File: src/rtl/vga_scan_gen_if.sv
// Scan-generator bundle: scroll controls in, raster position/sync/scroll offset out.
// The generator side uses the master modport; the pixel pipeline consumes via slave.
interface vga_scan_gen_if;
   logic       scroll_en;
   logic [3:0] scroll_step;
   logic [9:0] hpos;
   logic [9:0] vpos;
   logic       hsync;
   logic       vsync;
   logic       display_on;
   logic       frame_tick;
   logic [9:0] x_offset;

   modport master (
      input  scroll_en,
      input  scroll_step,
      output hpos,
      output vpos,
      output hsync,
      output vsync,
      output display_on,
      output frame_tick,
      output x_offset
   );

   modport slave (
      output scroll_en,
      output scroll_step,
      input  hpos,
      input  vpos,
      input  hsync,
      input  vsync,
      input  display_on,
      input  frame_tick,
      input  x_offset
   );
endinterface

File: src/rtl/vga_scan_gen.sv
// VGA raster counter with zero-latency sync/blank decode and a per-frame scroll offset.
// Define VGA_SCAN_SCROLL_EN to build the x_offset register; otherwise x_offset is tied to 0.
module vga_scan_gen #(
   parameter int H_DISPLAY = 640,
   parameter int H_FRONT   = 16,
   parameter int H_SYNC    = 96,
   parameter int H_BACK    = 48,
   parameter int V_DISPLAY = 480,
   parameter int V_FRONT   = 10,
   parameter int V_SYNC    = 2,
   parameter int V_BACK    = 33
) (
   input  logic          clk,
   input  logic          reset,
   vga_scan_gen_if.master scan
);
   localparam int H_TOTAL = H_DISPLAY + H_FRONT + H_SYNC + H_BACK;
   localparam int V_TOTAL = V_DISPLAY + V_FRONT + V_SYNC + V_BACK;

   localparam logic [9:0] H_LAST       = 10'(H_TOTAL - 1);
   localparam logic [9:0] V_LAST       = 10'(V_TOTAL - 1);
   localparam logic [9:0] H_VIS        = 10'(H_DISPLAY);
   localparam logic [9:0] V_VIS        = 10'(V_DISPLAY);
   localparam logic [9:0] H_SYNC_FIRST = 10'(H_DISPLAY + H_FRONT);
   localparam logic [9:0] H_SYNC_LAST  = 10'(H_DISPLAY + H_FRONT + H_SYNC - 1);
   localparam logic [9:0] V_SYNC_FIRST = 10'(V_DISPLAY + V_FRONT);
   localparam logic [9:0] V_SYNC_LAST  = 10'(V_DISPLAY + V_FRONT + V_SYNC - 1);

   logic [9:0] h_cnt;
   logic [9:0] v_cnt;
   logic       h_wrap;
   logic       v_wrap;
   logic       frame_end;

   assign h_wrap    = (h_cnt == H_LAST);
   assign v_wrap    = (v_cnt == V_LAST);
   assign frame_end = h_wrap && v_wrap;

   // Raster counters: vpos only moves on the clock where hpos wraps.
   always_ff @(posedge clk) begin
      if (reset) begin
         h_cnt <= '0;
         v_cnt <= '0;
      end else if (h_wrap) begin
         h_cnt <= '0;
         v_cnt <= v_wrap ? '0 : v_cnt + 10'd1;
      end else begin
         h_cnt <= h_cnt + 10'd1;
      end
   end

   // All decodes come straight off the counter registers so they stay mutually aligned.
   assign scan.hpos       = h_cnt;
   assign scan.vpos       = v_cnt;
   assign scan.hsync      = !((h_cnt >= H_SYNC_FIRST) && (h_cnt <= H_SYNC_LAST));
   assign scan.vsync      = !((v_cnt >= V_SYNC_FIRST) && (v_cnt <= V_SYNC_LAST));
   assign scan.display_on = (h_cnt < H_VIS) && (v_cnt < V_VIS);
   assign scan.frame_tick = frame_end;

`ifdef VGA_SCAN_SCROLL_EN
   logic [9:0] x_off_q;

   // One conditional subtract suffices because both operands are already below H_DISPLAY+16.
   function automatic logic [9:0] wrap_add(input logic [9:0] base, input logic [3:0] step);
      logic [10:0] sum;
      sum = {1'b0, base} + {7'd0, step};
      if (sum >= 11'(H_DISPLAY))
         sum = sum - 11'(H_DISPLAY);
      return sum[9:0];
   endfunction

   // Loading on the last pixel makes the new offset appear together with the (0,0) wrap.
   always_ff @(posedge clk) begin
      if (reset)
         x_off_q <= '0;
      else if (frame_end && scan.scroll_en)
         x_off_q <= wrap_add(x_off_q, scan.scroll_step);
   end

   assign scan.x_offset = x_off_q;
`else
   logic unused_scroll;
   assign unused_scroll = ^{scan.scroll_en, scan.scroll_step};
   assign scan.x_offset = '0;
`endif
endmodule

File: src/flat_wrapper.sv
// flat-port wrapper written by rule: the top's interface ports become plain ports
module vga_scan_gen_flat 
#(
   parameter int H_DISPLAY = 640,
   parameter int H_FRONT   = 16,
   parameter int H_SYNC    = 96,
   parameter int H_BACK    = 48,
   parameter int V_DISPLAY = 480,
   parameter int V_FRONT   = 10,
   parameter int V_SYNC    = 2,
   parameter int V_BACK    = 33
)
  (clk, reset, scan_scroll_en, scan_scroll_step, scan_hpos, scan_vpos, scan_hsync, scan_vsync, scan_display_on, scan_frame_tick, scan_x_offset);
  vga_scan_gen_if scan_i ();
  input  logic clk;
  input  logic reset;
  input wire logic [$bits(scan_i.scroll_en)-1:0] scan_scroll_en;
  input wire logic [$bits(scan_i.scroll_step)-1:0] scan_scroll_step;
  output wire logic [$bits(scan_i.hpos)-1:0] scan_hpos;
  output wire logic [$bits(scan_i.vpos)-1:0] scan_vpos;
  output wire logic [$bits(scan_i.hsync)-1:0] scan_hsync;
  output wire logic [$bits(scan_i.vsync)-1:0] scan_vsync;
  output wire logic [$bits(scan_i.display_on)-1:0] scan_display_on;
  output wire logic [$bits(scan_i.frame_tick)-1:0] scan_frame_tick;
  output wire logic [$bits(scan_i.x_offset)-1:0] scan_x_offset;
  assign scan_i.scroll_en = scan_scroll_en;
  assign scan_i.scroll_step = scan_scroll_step;
  assign scan_hpos = scan_i.hpos;
  assign scan_vpos = scan_i.vpos;
  assign scan_hsync = scan_i.hsync;
  assign scan_vsync = scan_i.vsync;
  assign scan_display_on = scan_i.display_on;
  assign scan_frame_tick = scan_i.frame_tick;
  assign scan_x_offset = scan_i.x_offset;
  vga_scan_gen #(.H_DISPLAY(H_DISPLAY), .H_FRONT(H_FRONT), .H_SYNC(H_SYNC), .H_BACK(H_BACK), .V_DISPLAY(V_DISPLAY), .V_FRONT(V_FRONT), .V_SYNC(V_SYNC), .V_BACK(V_BACK)) u_core (.clk(clk), .reset(reset), .scan(scan_i));
endmodule
File: config.mk
export PLATFORM = ihp-sg13g2
export DESIGN_NAME = vga_scan_gen_flat
export DESIGN_NICKNAME = d
export VERILOG_FILES = /design/src/rtl/vga_scan_gen_if.sv /design/src/rtl/vga_scan_gen.sv /design/src/flat_wrapper.sv
export SDC_FILE = /design/constraint.sdc
export NUM_CORES = 1
export LEC_CHECK = 0
export ABC_AREA = 1
export ABC_CLOCK_PERIOD_IN_PS = 1300
export BUFFER_PORTS_ARGS = -buffer_cell sg13g2_buf_2
export CORE_UTILIZATION = 30
export CTS_CLUSTER_DIAMETER = 120
export DETAILED_ROUTE_END_ITERATION = 12
export GPL_TIMING_DRIVEN = 0
export PLACE_DENSITY = 0.6
export SLEW_MARGIN = 10
export SYNTH_ARGS = -nofsm -noshare
export SYNTH_HDL_FRONTEND = slang
export SYNTH_SLANG_ARGS = --single-unit
File: constraint.sdc
create_clock -name clk -period 1.3 [get_ports clk]
set_clock_uncertainty 0.1 [all_clocks]
set_input_delay 0 -clock clk [delete_from_list [all_inputs] [get_ports clk]]
set_output_delay 0 -clock clk [all_outputs]
set_load 0.03 [all_outputs]
==> results of run 1 <==
==> worst max-delay path, stage by stage, from the launching register on <==
cell,delay (ns)
dfrbpq_2,0.19
nand2_2,0.06
nor2b_2,0.06
nand3_1,0.13
nor2_2,0.10
buf_8,0.10
buf_16,0.07
inv_8,0.02
nor4_2,0.12
buf_2,0.15
==> logic make-up after synthesis <==
| family | Yosys count |
|---|---|
| and+or+nand+nor | 78 |
| buffers and inverters | 33 |
| AOI/OAI and AO/OA | 11 |
| xor gates and xnor gates | 3 |
| other | 2 |
| DFF | 20 |
==> state kept, by name (all words and copies together), names as in the netlist <==
name              cells
u_core.scan.hpos     10
u_core.scan.vpos     10
==> cell usage after synthesis (all sizes together), types with 3 or more instances <==
cell	n	area share [%]
inv	22	5.9
dfrbpq	20	48
nand2	19	7.1
nor2	17	6.3
nor3	15	7.1
buf	11	4.7
nand3	10	4.5
a21oi	9	4.0
nor2b	5	2.4
nand4	4	2.1
nand2b	3	1.3
==> final cells by class <==
class | instances | area [sq um] | share of cell area, %
sequential | 20 | 987 | 35.5
multi-input combinational | 92 | 860 | 30.9
timing repair buffer | 44 | 412 | 14.8
tie | 30 | 218 | 7.83
inverter | 22 | 134 | 4.83
buffer | 11 | 96.2 | 3.46
clock buffer | 5 | 72.6 | 2.61
==> worst max-delay path by stage <==
stage / startpoint / to / slack (ns) / cells past startpoint
floorplan: u_core.scan.hpos[0] / u_core.scan.vpos[9] / 0.07 / 9
global placement: u_core.scan.hpos[0] / u_core.scan.vpos[9] / 0.04 / 9
detailed placement: u_core.scan.hpos[0] / u_core.scan.vpos[9] / -0.20 / 10
CTS: u_core.scan.hpos[0] / scan_frame_tick / 0.005 / 9
global route: u_core.scan.hpos[1] / scan_frame_tick / -0.11 / 9
finish: u_core.scan.hpos[0] / scan_frame_tick / 0.02 / 9
==> through the flow <==
stage	utilization, %	TNS (ns)	hold slack [ns]
finish	42.9	0	0.216
floorplan	-	0	-0.0473
global route	42.9	-0.222	0.241
detailed placement	38.3	-1.23	0.0826
global placement	38.2	0	0.0856
CTS	41.0	0	0.225
==> per-layer routing <==
| layer | vias to the layer above | global-route usage (%) | part of all wire, % |
|---|---|---|---|
| Metal5 | - | 0 | 0 |
| Metal3 | 8 | 5.96 | 39 |
| Metal2 | 441 | 11.3 | 60 |
| Metal1 | 610 | - | - |
| Metal4 | 0 | 0 | 1.4 |
==> power by group <==
group          internal (mW)  switching (mW)  total (mW)
sequential             0.840         0.00227       0.842
clock                  0.141           0.134       0.275
combinational         0.0185          0.0480      0.0666
==> timing repair <==
action,in CTS,in global routing
setup buffers,8,10
pin swaps,1,6
resized for setup,8,11
hold buffers,1,0
endpoints found under the hold margin,4,0
setup endpoints to repair,10,12
==> summary.md, run 1 <==
| Metric | Value |
|---|---|
| R2R cell count | `10` |
| Post-synthesis compound-gate area fraction | `4.91%` |
| Fillers | `422` |
| Synth Register Bits | `20` |
| DRT iter0 DRCs | `43` |
| Total design power | `1.18 mW` |
| Dpl cells | `201` |
| # setup viols final | `0` |
| Final worst slack | `0.0188 ns` |
| Worst Setup End Kind | `output pin` |
| Hold Startpoint | `u_core.scan.hpos[8]` |
| Crit path kind | `flip-flop to output pin` |
| Sink Count | `20` |
| Count of cell types in the netlist | `24` |
| Fin crit share | `98.6%` |
| Initial antenna violation count | `0` |
| Ant. Diodes | `0` |
| Design Area, Final | `2780 sq um` |
| Area grow syn2layout | `36.8%` |
| Leakage | `242 nW` |
| Metal3 wire length | `1570 um` |
| DR WL/cell | `18.1 um` |
| H-tree depth | `2` |
| Worst R2R Setup Slack | `0.03 ns` |
| Final Hold Vio Count | `0` |
| Hold Path Stages | `2` |
| Starting Density | `31.4%` |
| Maximum Capacitance Violations | `0` |
| Main combinational cell family by area after synthesis | `simple AND/OR/NAND/NOR gates` |
| Metal4 wire length | `56 um` |
| Via density | `4.73` |
| Worst EP required | `1.20 ns` |
| Vias in the first global route | `1022` |
| CTS buffer count | `5` |
| Mux cell area share after synthesis | `0%` |
| Die X-Extent | `117 um` |
| Maximum clock rate | `780 MHz` |
| Worst skew pair latency | `0.19 ns` |
| Tapcell Cnt | `0` |
| Core area | `6480 sq um` |
| Post-Syn Instances | `147` |
| Status | `completed` |
| Global-route wire length before repair | `6310 um` |
| Gr ovfl total | `0` |
| RSZ-0062 raised after global routing | `true` |
| Metal2 wire length | `2430 um` |
| Commonest non-fill, non-tap cells in the layout | `27 x buf_1, 25 x buf_2, 20 x inv_1, 20 x tiehi` |
| Clock tree root buffer cell | `buf_4` |
| Mean cell area of the mapped netlist | `13.8 sq um` |
| Largest net degree at the start of global routing | `9` |
| Clock tree from TritonCTS | `done` |
| Worst-Margin Slew | `0.197 ns` |
| DRC Markers | `0` |
| Gpl congestion | `0.482` |
| Layout Cells excl Fill | `224` |
| CP Max Fanout | `5` |
| I/O pins | `41` |
| Primary FF master, synth | `dfrbpq_1` |
| Max Slew Vio Count | `0` |
| Routed Antenna Nets | `0` |
| Clock Tree Buf Depth | `2` |
| Commonest non-fill, non-tap cell in the layout | `buf_1` |
| IR drop worst, VDD | `0.00176 V` |
| Slew HR | `92.1%` |
| Total wire length | `4050 um` |
| Minimum clock period | `1.28 ns` |
| Max-fanout violation count | `0` |
| Power per Cell Area | `426 nW/um^2` |
| DP Area | `2480 sq um` |
| # nets final | `233` |
| Xor-xnor portion of the synthesized cell area | `2.14%` |
| Routed via count | `1059` |
| Simple logic cell fraction of the synthesized area | `33.4%` |
| HPWL Detailed | `3150 um` |
| Tot GR Track Use | `4.13%` |
| Port buffer count | `25` |
| Yosys warns | `1` |
| Arr. time, crit path | `1.18 ns` |
| CP Launch Type | `flip-flop` |
| Hold Crit Class | `flip-flop to flip-flop` |
| FF-to-FF Start | `u_core.scan.hpos[0]` |
| 1st-pass router iterations | `4` |
| Die Y | `117 um` |
| Worst-path clk slew | `0.04 ns` |
| Synthesized area | `2030 sq um` |
| DP Worst Slack | `-0.195 ns` |
| R2r endpoint | `u_core.scan.vpos[4]` |
| Worst Hold Path EP | `u_core.scan.hpos[8]` |
| Die ar. | `13800 sq um` |
| FP Rows | `21` |
| Share of cells above drive strength 1 | `22.8%` |
| Register area share after synthesis | `48.2%` |
Power figures use the tool's default switching activity.
==> run 2: changes to the inputs <==
ABC_CLOCK_PERIOD_IN_PS = default   (was 1300)
REMOVE_ABC_BUFFERS = 1   (was default)
==> summary.md, run 2 (synthesis results as in run 1) <==
| Metric | Value |
|---|---|
| Status | `completed (unchanged)` |
| Worst-Margin Slew | `0.183 ns (was 0.197 ns)` |
| Tapcell Cnt | `0 (unchanged)` |
| Worst-path clk slew | `0.04 ns (about the same)` |
| H-tree depth | `2 (unchanged)` |
| Largest net degree at the start of global routing | `9 (unchanged)` |
| Max-fanout violation count | `0 (unchanged)` |
| CP Max Fanout | `5 (unchanged)` |
| Max Slew Vio Count | `0 (unchanged)` |
| Global-route wire length before repair | `6070 um (was 6310 um)` |
| Commonest non-fill, non-tap cells in the layout | `26 x buf_2, 21 x inv_1, 20 x tiehi (was 27 x buf_1, 25 x buf_2, 20 x inv_1, 20 x tiehi)` |
| Design Area, Final | `2610 sq um (was 2780 sq um)` |
| # setup viols final | `0 (unchanged)` |
| Share of cells above drive strength 1 | `22.0% (was 22.8%)` |
| Metal3 wire length | `1650 um (was 1570 um)` |
| Clock Tree Buf Depth | `2 (unchanged)` |
| DRC Markers | `0 (unchanged)` |
| Hold Crit Class | `flip-flop to flip-flop (unchanged)` |
| Setup TNS | `0 ns (unchanged)` |
| Final Hold Vio Count | `0 (unchanged)` |
| Clock tree from TritonCTS | `done (unchanged)` |
| Crit path kind | `flip-flop to output pin (unchanged)` |
| HPWL Detailed | `2950 um (was 3150 um)` |
| Layout Cells excl Fill | `209 (was 224)` |
| RSZ-0062 raised after global routing | `true (unchanged)` |
| Leakage | `247 nW (was 242 nW)` |
| DR WL/cell | `18.1 um (about the same)` |
| Hold Path Stages | `2 (unchanged)` |
| Vias in the first global route | `1047 (was 1022)` |
| Hold Startpoint | `u_core.scan.vpos[7] (was u_core.scan.hpos[8])` |
| Worst Setup End Kind | `output pin (unchanged)` |
| 1st-pass router iterations | `4 (unchanged)` |
| Total wire length | `3780 um (was 4050 um)` |
| CTS buffer count | `5 (unchanged)` |
| Dpl cells | `191 (was 201)` |
| R2R cell count | `7 (was 10)` |
| Total design power | `1.18 mW (about the same)` |
| Metal4 wire length | `71 um (was 56 um)` |
| Worst hold slack | `0.232 ns (was 0.216 ns)` |
| Worst EP required | `1.20 ns (about the same)` |
| Gr ovfl total | `0 (unchanged)` |
| CP Launch Type | `flip-flop (unchanged)` |
| Gpl congestion | `0.460 (was 0.482)` |
| Power per Cell Area | `452 nW/um^2 (was 426 nW/um^2)` |
| Routed Antenna Nets | `0 (unchanged)` |
| IR drop worst, VDD | `0.0106 V (was 0.00176 V)` |
| Metal2 wire length | `2060 um (was 2430 um)` |
| Area grow syn2layout | `28.2% (was 36.8%)` |
| Worst skew pair latency | `0.19 ns (about the same)` |
| Minimum clock period | `1.21 ns (was 1.28 ns)` |
| FP Rows | `21 (unchanged)` |
| Worst R2R Setup Slack | `0.09 ns (was 0.03 ns)` |
| Sink Count | `20 (unchanged)` |
| Routed via count | `1018 (was 1059)` |
| Fin crit share | `93.3% (was 98.6%)` |
| FF-to-FF Start | `u_core.scan.hpos[0] (unchanged)` |
| DRT iter0 DRCs | `45 (was 43)` |
| Starting Density | `31.4% (unchanged)` |
| Die ar. | `13800 sq um (unchanged)` |
| Initial antenna violation count | `0 (unchanged)` |
| Core area | `6480 sq um (unchanged)` |
| # nets final | `218 (was 233)` |
| Die Y | `117 um (unchanged)` |
| Maximum Capacitance Violations | `0 (unchanged)` |
| Clock tree root buffer cell | `buf_4 (unchanged)` |
| Ant. Diodes | `0 (unchanged)` |
| Port buffer count | `25 (unchanged)` |
| Worst Hold Path EP | `u_core.scan.vpos[7] (was u_core.scan.hpos[8])` |
| I/O pins | `41 (unchanged)` |
| Commonest non-fill, non-tap cell in the layout | `buf_2 (was buf_1)` |
| Tot GR Track Use | `4.00% (was 4.13%)` |
| R2r endpoint | `u_core.scan.vpos[8] (was u_core.scan.vpos[4])` |
| Slew HR | `92.7% (was 92.1%)` |
| Arr. time, crit path | `1.11 ns (was 1.18 ns)` |
| Maximum clock rate | `825 MHz (was 780 MHz)` |
| Via density | `4.87 (was 4.73)` |
| DP Area | `2380 sq um (was 2480 sq um)` |
| Die X-Extent | `117 um (unchanged)` |
run 2: cell types whose count changed in the layout (fill, tap and decap cells not counted), sizes merged:
cell / delta
buf: -15
run 2: where the power goes:
group	internal (mW)	switching [mW]
Sequential	0.840	0.00369
Combinational	0.0142	0.0442
Clock	0.141	0.134
Total	0.995	0.182
run 2: layout make-up:
class                      count  area, sq um
clock buffer                   5         72.6
fill                         437         3870
sequential                    20          987
timing repair buffer          40          363
tie                           30          218
multi-input combinational     92          844
inverter                      22          122
run 2: worst max-delay path, stage by stage (launching register included):
cell and delay [ns]:
dfrbpq_2 0.21, nand2_2 0.06, nor2b_2 0.07, nand3_1 0.13, nor2_2 0.15, inv_2 0.06, nor4_2 0.10, buf_2 0.15
run 2: per-stage QoR:
step,utilization [%],worst slack [ns]
after floorplan,-,-0.107
after global placement,36.5,-0.0624
after detailed placement,36.8,-0.117
after CTS,38.5,0.0121
after global routing,40.2,-0.0199
final,40.2,0.0874
run 2: timing repair:
action | in CTS | in global routing
setup endpoints to repair | 7 | 17
pin swaps | 0 | 4
resized for setup | 3 | 10
hold buffers | 1 | 0
setup buffers | 1 | 13
hold endpoints to repair | 4 | 0
run 2: how the worst max path moves through the flow:
stage,start,end,cells after the start
6_report,u_core.scan.hpos[0],scan_frame_tick,7
5_1_grt,u_core.scan.hpos[0],scan_frame_tick,7
4_1_cts,u_core.scan.hpos[8],scan_frame_tick,8
3_5_place_dp,u_core.scan.hpos[0],u_core.scan.vpos[4],9
3_3_place_gp,u_core.scan.hpos[0],u_core.scan.hpos[9],7
2_1_floorplan,u_core.scan.hpos[0],scan_frame_tick,6
run 2: layer usage:
layer / vias up / part of all wire (%) / global-route usage (%)
Metal5: - / 0 / 0
Metal4: 0 / 1.9 / 0
Metal3: 13 / 44 / 6.50
Metal2: 429 / 54 / 9.92
Metal1: 576 / - / -
==> run 3: changes to the inputs <==
--- a/config.mk
+++ b/config.mk
@@ -9,2 +9,4 @@
 export BUFFER_PORTS_ARGS = -buffer_cell sg13g2_buf_2
+export CAP_MARGIN = 40
+export CORE_MARGIN = 20
 export CORE_UTILIZATION = 30
==> constraint.sdc (replaced) <==
create_clock -name clk -period 1.3 [get_ports clk]
set_clock_uncertainty 0.1 [all_clocks]
set_input_delay 0.26 -clock clk [delete_from_list [all_inputs] [get_ports clk]]
set_output_delay 0.26 -clock clk [all_outputs]
set_load 0.03 [all_outputs]
==> summary.md, run 3 (synthesis results as in run 1) <==
| Metric | Value |
|---|---|
| Final worst slack | `-0.158 ns (was 0.0874 ns)` |
| R2R cell count | `11 (was 7)` |
| Starting Density | `31.2% (was 31.4%)` |
| Port buffer count | `25 (unchanged)` |
| Final Hold Vio Count | `0 (unchanged)` |
| Initial antenna violation count | `0 (unchanged)` |
| Hold Path Stages | `2 (unchanged)` |
| Sink Count | `20 (unchanged)` |
| Die Y | `122 um (was 117 um)` |
| Clock tree root buffer cell | `buf_4 (unchanged)` |
| # setup viols final | `2 (was 0)` |
| Leakage | `244 nW (was 247 nW)` |
| Hold Startpoint | `reset (was u_core.scan.vpos[7])` |
| Die ar. | `15000 sq um (was 13800 sq um)` |
| Area grow syn2layout | `32.9% (was 28.2%)` |
| Fin crit share | `112% (was 93.3%)` |
| DRC Markers | `0 (unchanged)` |
| Clock tree from TritonCTS | `done (unchanged)` |
| Gpl congestion | `0.483 (was 0.460)` |
| Tapcell Cnt | `0 (unchanged)` |
| FF-to-FF Start | `u_core.scan.hpos[5] (was u_core.scan.hpos[0])` |
| Routed via count | `1063 (was 1018)` |
| Global-route wire length before repair | `6310 um (was 6070 um)` |
| CTS buffer count | `5 (unchanged)` |
| Design Area, Final | `2700 sq um (was 2610 sq um)` |
| Via density | `4.99 (was 4.87)` |
| Crit-path max cell delay | `0.20 ns (was 0.21 ns)` |
| Share of cells above drive strength 1 | `27.7% (was 22.0%)` |
| Hold Crit Class | `input pin to flip-flop (was flip-flop to flip-flop)` |
| Tot GR Track Use | `3.95% (was 4.00%)` |
| Critical path's slowest cell | `dfrbpq_1 (was dfrbpq_2)` |
| Slew HR | `93.2% (was 92.7%)` |
| FF+latch area | `994 sq um (was 987 sq um)` |
| Crit path kind | `flip-flop to output pin (unchanged)` |
| Worst skew pair latency | `0.19 ns (about the same)` |
| DP Area | `2370 sq um (was 2380 sq um)` |
| Total wire length | `4290 um (was 3780 um)` |
| Minimum clock period | `1.46 ns (was 1.21 ns)` |
| DP Worst Slack | `-0.392 ns (was -0.117 ns)` |
| Final core area utilization | `41.5% (was 40.2%)` |
| Worst Setup End Kind | `output pin (unchanged)` |
| RSZ-0062 raised after global routing | `true (unchanged)` |
| Worst Hold Path EP | `u_core.scan.vpos[2] (was u_core.scan.vpos[7])` |
| DRT iter0 DRCs | `54 (was 45)` |
| Maximum Capacitance Violations | `0 (unchanged)` |
| Fillers | `440 (was 437)` |
| Layout Cells excl Fill | `213 (was 209)` |
| R2r endpoint | `u_core.scan.vpos[8] (unchanged)` |
| Worst R2R Setup Slack | `-0.01 ns (was 0.09 ns)` |
| Routed Antenna Nets | `0 (unchanged)` |
| H-tree depth | `2 (unchanged)` |
| IR drop worst, VDD | `0.00249 V (was 0.0106 V)` |
| Dpl cells | `190 (was 191)` |
| Area of the multi-input gates | `873 sq um (was 844 sq um)` |
| CP Launch Type | `flip-flop (unchanged)` |
| Worst-path clk slew | `0.04 ns (about the same)` |
| DR WL/cell | `20.1 um (was 18.1 um)` |
| Total design power | `1.18 mW (about the same)` |
| Maximum clock rate | `686 MHz (was 825 MHz)` |
| CP Cell Sequence | `inv_1 > nand2_2 > nand2b_2 > nor2_2 > buf_8 > inv_8 > nor4_2 > buf_2 (was nand2_2 > nor2b_2 > nand3_1 > nor2_2 > inv_2 > nor4_2 > buf_2)` |
| Arr. time, crit path | `1.10 ns (was 1.11 ns)` |
| Worst-Margin Slew | `0.170 ns (was 0.183 ns)` |
| Gr ovfl total | `0 (unchanged)` |
| Die X-Extent | `122 um (was 117 um)` |
| HPWL Detailed | `3080 um (was 2950 um)` |
| Largest net degree at the start of global routing | `9 (unchanged)` |
| Post-CTS Hold Fix Bufs | `0 (was 1)` |
| Max Slew Vio Count | `0 (unchanged)` |
| Core area | `6520 sq um (was 6480 sq um)` |
| I/O pins | `41 (unchanged)` |
| Worst EP required | `0.94 ns (was 1.20 ns)` |
| Vias in the first global route | `1051 (was 1047)` |
| 1st-pass router iterations | `4 (unchanged)` |
| Power per Cell Area | `437 nW/um^2 (was 452 nW/um^2)` |
| # nets final | `222 (was 218)` |
| CP Max Fanout | `3 (was 5)` |
| Commonest non-fill, non-tap cell in the layout | `buf_2 (unchanged)` |
| Status | `finished, violations left (was completed)` |
| Clock Tree Buf Depth | `2 (unchanged)` |
| FP Rows | `21 (unchanged)` |
| Max-fanout violation count | `0 (unchanged)` |
| Ant. Diodes | `0 (unchanged)` |
| Failing checks | `negative setup slack` |
| Commonest non-fill, non-tap cells in the layout | `25 x buf_2, 20 x tiehi, 17 x inv_1, 17 x buf_1, 16 x nand2_1 (was 26 x buf_2, 21 x inv_1, 20 x tiehi)` |
run 3: cell types whose count changed in the layout (fill, tap and decap cells not counted), sizes merged:
cell | before | now
buf | 44 | 49
dlygate4sd3 | 1 | 0
run 3: repair_timing:
action | CTS | global route
endpoints found under the hold margin | 0 | 0
endpoints found under the setup margin | 19 | 21
setup buffers | 16 | 8
resized for setup | 18 | 15
pin swaps | 5 | 8
run 3: area by class of cell:
| type | count | area share (%) |
|---|---|---|
| Sequential cell | 20 | 36.8 |
| Inverter | 22 | 5.44 |
| Multi-Input combinational cell | 92 | 32.3 |
| Tie cell | 30 | 8.06 |
| Clock buffer | 5 | 2.69 |
| Timing Repair Buffer | 44 | 14.7 |
run 3: critical path, delay by kind of cell (launching register included):
kind / cells / cell delay, ns
AND/OR/NAND/NOR: 4 / 0.37
buffers and inverters: 4 / 0.34
flip-flops: 1 / 0.20
run 3: report_power, final:
group / total, mW / switching [mW] / internal, mW
sequential: 0.844 / 0.00348 / 0.840
clock: 0.278 / 0.136 / 0.141
combinational: 0.0577 / 0.0454 / 0.0123
run 3: worst max-delay path by stage:
stage | start | endpoint | slack [ns] | cells after the start
CTS | u_core.scan.hpos[1] | scan_frame_tick | -0.21 | 8
global route | u_core.scan.hpos[5] | scan_frame_tick | -0.26 | 8
finish | u_core.scan.hpos[5] | scan_frame_tick | -0.16 | 8
global placement | u_core.scan.hpos[0] | scan_frame_tick | -0.32 | 7
detailed placement | u_core.scan.hpos[0] | scan_frame_tick | -0.39 | 8
floorplan | u_core.scan.hpos[0] | scan_frame_tick | -0.37 | 6
run 3: routing by layer:
layer | routed length (um) | vias to the layer above | GRT usage (%)
Metal1 | - | 585 | -
Metal2 | 2430 | 456 | 10.2
Metal3 | 1710 | 22 | 6.11
Metal4 | 147 | 0 | 0
Metal5 | 0 | - | 0
run 3: stage by stage:
stage | setup TNS (ns) | hold slack [ns]
finish | -0.165 | 0.158
CTS | -0.344 | 0.154
detailed placement | -1.80 | 0.217
global route | -0.597 | 0.163
floorplan | -0.377 | 0.213
global placement | -0.999 | 0.205
